<file path="config.mk">
export PLATFORM = ihp-sg13g2
export DESIGN_NAME = memory_access_unit
export DESIGN_NICKNAME = d
export VERILOG_FILES = /design/src/rtl/mem_pkg.sv /design/src/rtl/memory_access_unit_data_aligner.sv /design/src/rtl/memory_access_unit.sv
export SDC_FILE = /design/constraint.sdc
export NUM_CORES = 1
export LEC_CHECK = 0
export ABC_AREA = 1
export BUFFER_PORTS_ARGS = -buffer_cell sg13g2_buf_2
export CORE_ASPECT_RATIO = 1.75
export CORE_MARGIN = 30
export CORE_UTILIZATION = 40
export DETAILED_ROUTE_END_ITERATION = 10
export REMOVE_ABC_BUFFERS = 1
export SYNTH_ARGS = -nofsm -noshare
export SYNTH_HDL_FRONTEND = slang
export SYNTH_SLANG_ARGS = --single-unit
</file>
<file path="constraint.sdc">
create_clock -name clk -period 3.2 [get_ports clk]
set_input_delay 0.16 -clock clk [delete_from_list [all_inputs] [get_ports clk]]
set_output_delay 0.16 -clock clk [all_outputs]
set_load 0.03 [all_outputs]
</file>
<file path="src/rtl/mem_pkg.sv">
// Shared types and constants for the memory-stage access engine.
package mem_pkg;
  localparam int XLEN  = 32;
  localparam int VLEN  = 256;
  localparam int BEATS = VLEN / XLEN;
  localparam int CNT_W = $clog2(BEATS);

  localparam logic SIZE_WORD = 1'b0;
  localparam logic SIZE_BYTE = 1'b1;

  typedef enum logic [1:0] {
    IDLE,
    VREAD,
    VWRITE
  } state_t;
endpackage

</file>
<file path="src/rtl/memory_access_unit_data_aligner.sv">
// Scalar byte-lane steering: store replication / byte enables, load byte select.
module data_aligner
  import mem_pkg::*;
#(
  parameter int N = XLEN
) (
  input  logic [1:0]     addrLow,
  input  logic           size,
  input  logic [N-1:0]   storeData,
  output logic [N-1:0]   storeWord,
  output logic [N/8-1:0] byteEna,
  input  logic [2:0]     loadOff,
  input  logic [N-1:0]   loadRaw,
  output logic [N-1:0]   loadData
);
  localparam int BW = N / 8;

  always_comb begin
    storeWord = storeData;
    byteEna   = '1;
    if (size != SIZE_WORD) begin
      storeWord = {BW{storeData[7:0]}};
      byteEna   = BW'(1) << addrLow;
    end
  end

  // loadOff = {size, byte offset} captured when the load was issued
  always_comb begin
    loadData = loadRaw;
    if (loadOff[2] == SIZE_BYTE)
      loadData = N'(loadRaw[{loadOff[1:0], 3'b000} +: 8]);
  end
endmodule

</file>
<file path="src/rtl/memory_access_unit.sv">
// Memory-stage access engine: scalar word/byte accesses and multi-beat vector
// loads/stores over a single word-wide memory port.
module memory_access_unit
  import mem_pkg::*;
#(
  parameter int N = XLEN,
  parameter int V = VLEN
) (
  input  logic           clk,
  input  logic           rst,
  input  logic           MemReadM,
  input  logic           MemWriteM,
  input  logic           VecDataM,
  input  logic           MemSizeM,
  input  logic [N-1:0]   ALUResultM,
  input  logic [N-1:0]   WriteDataM,
  input  logic [V-1:0]   WriteDataVM,
  input  logic [N-1:0]   ReadData,
  output logic [N-1:0]   AddressData,
  output logic [N/8-1:0] ByteenaData,
  output logic [N-1:0]   WriteData,
  output logic           RdenData,
  output logic           WrenData,
  output logic [N-1:0]   ReadDataM,
  output logic [V-1:0]   ReadDataVM,
  output logic           Busy
);
  state_t           state, nextState;
  logic [CNT_W-1:0] cnt;
  logic [CNT_W-1:0] prevLane;
  logic [N-1:0]     base;
  logic [V-1:0]     vwbuf;
  logic [V-N-1:0]   vrbuf;
  logic [2:0]       off;

  logic [N-1:0]     alignedAddr;
  logic             anyReq;
  logic             vecReq;
  logic             lastBeat;
  logic [N-1:0]     storeWord;
  logic [N/8-1:0]   storeBe;

  assign alignedAddr = {ALUResultM[N-1:2], 2'b00};
  assign anyReq      = MemReadM | MemWriteM;
  assign vecReq      = (state == IDLE) && VecDataM && anyReq;
  assign lastBeat    = (cnt == CNT_W'(BEATS - 1));
  assign prevLane    = cnt - 1'b1;

  data_aligner #(.N(N)) uAligner (
    .addrLow   (ALUResultM[1:0]),
    .size      (MemSizeM),
    .storeData (WriteDataM),
    .storeWord (storeWord),
    .byteEna   (storeBe),
    .loadOff   (off),
    .loadRaw   (ReadData),
    .loadData  (ReadDataM)
  );

  always_ff @(posedge clk or negedge rst) begin
    if (!rst) state <= IDLE;
    else      state <= nextState;
  end

  always_comb begin
    nextState = state;
    case (state)
      IDLE:          if (vecReq) nextState = MemWriteM ? VWRITE : VREAD;
      VREAD, VWRITE: if (lastBeat) nextState = IDLE;
      default:       nextState = IDLE;
    endcase
  end

  always_ff @(posedge clk or negedge rst) begin
    if (!rst) begin
      cnt   <= '0;
      base  <= '0;
      vwbuf <= '0;
      vrbuf <= '0;
      off   <= '0;
    end else begin
      case (state)
        IDLE: begin
          if (vecReq) begin
            base  <= alignedAddr;
            vwbuf <= WriteDataVM;
            cnt   <= CNT_W'(1);
          end else if (MemReadM && !MemWriteM) begin
            off <= {MemSizeM, ALUResultM[1:0]};
          end
        end
        VREAD, VWRITE: begin
          cnt <= lastBeat ? '0 : cnt + 1'b1;
          // data for the beat issued last cycle is on the port now; the top
          // lane is never buffered, it feeds ReadDataVM directly
          if (state == VREAD && cnt != '0)
            vrbuf[prevLane*N +: N] <= ReadData;
        end
        default: cnt <= '0;
      endcase
    end
  end

  always_comb begin
    AddressData = alignedAddr;
    ByteenaData = '0;
    WriteData   = storeWord;
    RdenData    = 1'b0;
    WrenData    = 1'b0;
    Busy        = 1'b0;
    if (rst) begin
      case (state)
        IDLE: begin
          if (VecDataM && anyReq) begin
            WrenData    = MemWriteM;
            RdenData    = !MemWriteM;
            ByteenaData = '1;
            WriteData   = WriteDataVM[N-1:0];
            Busy        = 1'b1;
          end else begin
            WrenData = MemWriteM;
            RdenData = MemReadM && !MemWriteM;
            if (anyReq) ByteenaData = storeBe;
          end
        end
        VREAD, VWRITE: begin
          AddressData = base + (N'(cnt) << 2);
          ByteenaData = '1;
          WriteData   = vwbuf[cnt*N +: N];
          RdenData    = (state == VREAD);
          WrenData    = (state == VWRITE);
          Busy        = !lastBeat;
        end
        default: ;
      endcase
    end
  end

  assign ReadDataVM = {ReadData, vrbuf};
endmodule

</file>
==> flow_metrics.py <==
metrics = {
    "final_layout": {
        "areaGrowthSynthToFinish_pct": 39.1,
        "finalNonFillerCells": 3448,
        "fin_nets": 3792,
        "fillers": 5238,
        "regArea_um2": 25400,
        "multiInputGateArea_um2": 14800,
        "drive_gt1_share_pct": 24.6,
        "final_util_pct": 56.0,
        "layout_common_cells": "buf_2 (721), dfrbpq_1 (515), nand2_1 (344)",
        "antenna_cells": 0,
        "final_common_cell": "buf_2",
    },
    "pwr": {
        "p_leak_nw": 3430,
        "p_clk_share_pct": 22.0,
        "fin_total_pwr_w": 0.0294,
        "p_switching_w": 0.00862,
        "max-vdd-ir-drop_mv": 10.8,
        "p_int_w": 0.0207,
        "seqPwrFrac_pct": 48.3,
        "p_comb_share_pct": 29.7,
        "powerDensity_nw_per_um2": 500,
        "p_sw_share_pct": 29.4,
    },
    "timing": {
        "holdWs_ps": 64.5,
        "relSlewSlack_pct": 77.7,
        "drv_fanout": 1,
        "final.setup_skew_ps": 5.54,
        "worst_pin_slew_ps": 559,
        "fmax_ghz": 0.318,
        "min_period_ps": 3140,
        "timing.final.crit_share_pct": 98.3,
        "slew_viol_final": 0,
        "finalHoldViolCount": 0,
        "final-setup-viol-count": 0,
        "rsz0062_at_grt": "true",
    },
    "clock_network": {
        "clk_pin_slew_ps": 30,
        "cts_buffers": 82,
        "cts_tree": "built",
        "clock_latency_ps": 330,
        "cts.path.max_buffers": 3,
        "clk_root_buffer_cell": "buf_16",
        "clock_sinks": 518,
        "cts_max_level": 4,
    },
    "flow_run": {
        "maxCapViolCount": 0,
    },
    "logic_synthesis": {
        "synth.avg_cell_area_um2": 19.1,
        "synth_warnings": 1,
        "yosysUniqueCellTypes": 29,
        "seq_area_frac_synth_pct": 60.1,
        "netlist_area_um2": 42200,
        "syn_inst": 2208,
        "ys_ff_latch": 518,
    },
    "critical_path": {
        "crit_slowest_cell": "nor3_2",
        "critPathArrivalTime_ps": 2980,
        "cp-startpoint": "cnt[0]",
        "cp_common_cell": "nand2_2",
        "r2r_cells": 8,
        "worstReg2RegStart": "state[1]",
        "cp.required_ps": 3040,
        "path_cells": "nand2_2 > o21ai_1 > nand2_2 > nand2_2 > nand4_1 > buf_1 > nor3_2 > nand4_1 > buf_2 > nor3_2 > nand4_1 > nor3_2 > nand3_1 > nor3_2 > nand3_1 > nor3_2 > nand2_2 > nand2_2 > nand3_1 > nand2_2 > buf_8",
        "crit_fanout": 4,
        "r2r_setup_slack_ps": 1100,
        "crit_path_start_kind": "register",
        "endpoint_kind": "primary output",
        "max_stage_delay_ps": 210,
        "path_class": "register to primary output",
    },
    "floorplan": {
        "rows": 113,
        "boundaryPins": 717,
        "start_util_pct": 40.3,
        "core_area_um2": 105000,
        "die-area_um2": 150000,
        "nWellTaps": 0,
        "die_w_um": 306,
        "dieHeight_um": 490,
    },
    "route": {
        "drc": 0,
        "drt-wirelength-per-cell_um": 40.8,
        "ant_nets": 0,
        "dr.pass1.iters": 5,
        "wl_mm": 141,
        "via_count": 22186,
        "viasPerCell": 6.43,
        "drt_iter0_markers": 1452,
    },
    "min_path": {
        "hold-path-cell-count": 2,
        "hold_class": "input pin to register",
        "min_from": "WriteDataVM[27]",
    },
    "placement": {
        "dp.cells": 3026,
        "gp_congestion": 0.657,
        "port-buffer-count": 714,
        "dp_hpwl_mm": 109,
    },
    "global_route": {
        "grt_use_total_pct": 11.7,
        "grt_remaining_overflow": 0,
        "grt_pass1_vias": 22221,
        "grt_pass1_wl_mm": 195,
        "grt_antenna_before_repair": 0,
        "grt_max_degree": 17,
    },
    "run_status": {
        "violations": "max-fanout violations",
        "status": "finished with violations",
    },
}
==> per-layer routing <==
metal	wire length, um	vias up	track usage, %
Metal5	203	-	0
Metal4	6540	20	0.693
Metal3	67000	886	19.8
Metal2	66900	10853	27.1
Metal1	-	10427	-
==> metrics by stage <==
| step | area (um2) | setup WS, ps | setup TNS, ps |
|---|---|---|---|
| floorplan | 40600 | -4710 | -1239530 |
| global placement | 49400 | 101 | 0 |
| detailed placement | 49400 | -46.5 | -46.5 |
| CTS | 58300 | 12.2 | 0 |
| global route | 58700 | -249 | -1060 |
| finish | 58700 | 55.8 | 0 |
==> cell families after synthesis <==
kind of cell | count (synthesis) | share of synthesized area [%]
xor+xnor | 16 | 0.550
other cells | 1 | 0.0172
buf+inv | 293 | 4.91
simple gates | 621 | 11.6
flops | 518 | 60.1
mux | 271 | 11.6
compound gates | 488 | 11.1
==> worst max-delay path, delay by kind of cell (launching register included) <==
family                 cells  cell delay, ps
and+or+nand+nor           17            2010
buffers and inverters      3             320
DFF                        1             190
AOI/OAI and AO/OA          1             150
==> synthesized netlist by cell type <==
| cell type | n | area [um2] |
|---|---|---|
| nor2_2 | 1 | 10.9 |
| nor2_1 | 136 | 987 |
| nand3b_1 | 13 | 165 |
| and2_1 | 1 | 9.07 |
| buf_2 | 9 | 81.6 |
| o21ai_1 | 235 | 2130 |
| mux2_1 | 271 | 4920 |
| nand2b_1 | 10 | 90.7 |
| inv_1 | 88 | 479 |
| nor3_2 | 5 | 81.6 |
| a22oi_1 | 66 | 716 |
| tielo | 1 | 7.26 |
| inv_2 | 3 | 21.8 |
| dfrbpq_1 | 518 | 25400 |
| a21o_1 | 8 | 102 |
| buf_4 | 7 | 102 |
| buf_16 | 1 | 45.4 |
| and3_1 | 2 | 25.4 |
| nand4_1 | 21 | 229 |
| xor2_1 | 4 | 58.1 |
| nor2b_1 | 5 | 45.4 |
| nand3_1 | 74 | 671 |
| nand2_2 | 7 | 76.2 |
| nand2_1 | 345 | 2500 |
| a21oi_1 | 157 | 1420 |
| xnor2_1 | 12 | 174 |
| nand2b_2 | 1 | 14.5 |
| buf_1 | 185 | 1340 |
| a221oi_1 | 22 | 319 |
==> sequential cells by signal, indices dropped and copies added (netlist names) <==
register,flops
vwbuf,256
vrbuf,224
base,30
cnt,3
off,3
state,2
==> power groups by stage <==
stage | clock (W) | sequential [W] | combinational (W)
after CTS | 0.00650 | 0.0142 | 0.00858
after global routing | 0.00673 | 0.0144 | 0.00933
after detailed placement | 0 | 0.0142 | 0.00832
after floorplan | 0 | 0.0151 | 0.00533
after global placement | 0 | 0.0141 | 0.00822
final | 0.00647 | 0.0142 | 0.00872
==> final timing paths <==
path,to
min in group asynchronous,vwbuf[242]
min,vwbuf[27]
max reg2reg,vwbuf[103]
max in group asynchronous,vrbuf[215]
max,AddressData[31]
min reg2reg,vrbuf[88]
==> what timing repair did <==
item | CTS | global route
hold buffers | 257 | 22
resized for setup | 1 | 18
hold endpoints to repair | 257 | 22
setup buffers | 49 | 10
endpoints found under the setup margin | 7 | 13
cloned | 0 | 0
pin swaps | 9 | 19
==> cell type report <==
class / instances / share of cell area [%]
inverters: 91 / 0.856
clock inverters: 1 / 0.0124
flip-flops and latches: 518 / 43.2
clock buffers: 97 / 7.49
repair buffers: 1343 / 23.2
multi-input cells: 1396 / 25.1
tie cells: 2 / 0.0247
No activity file was read; power rests on OpenSTA's default activity.
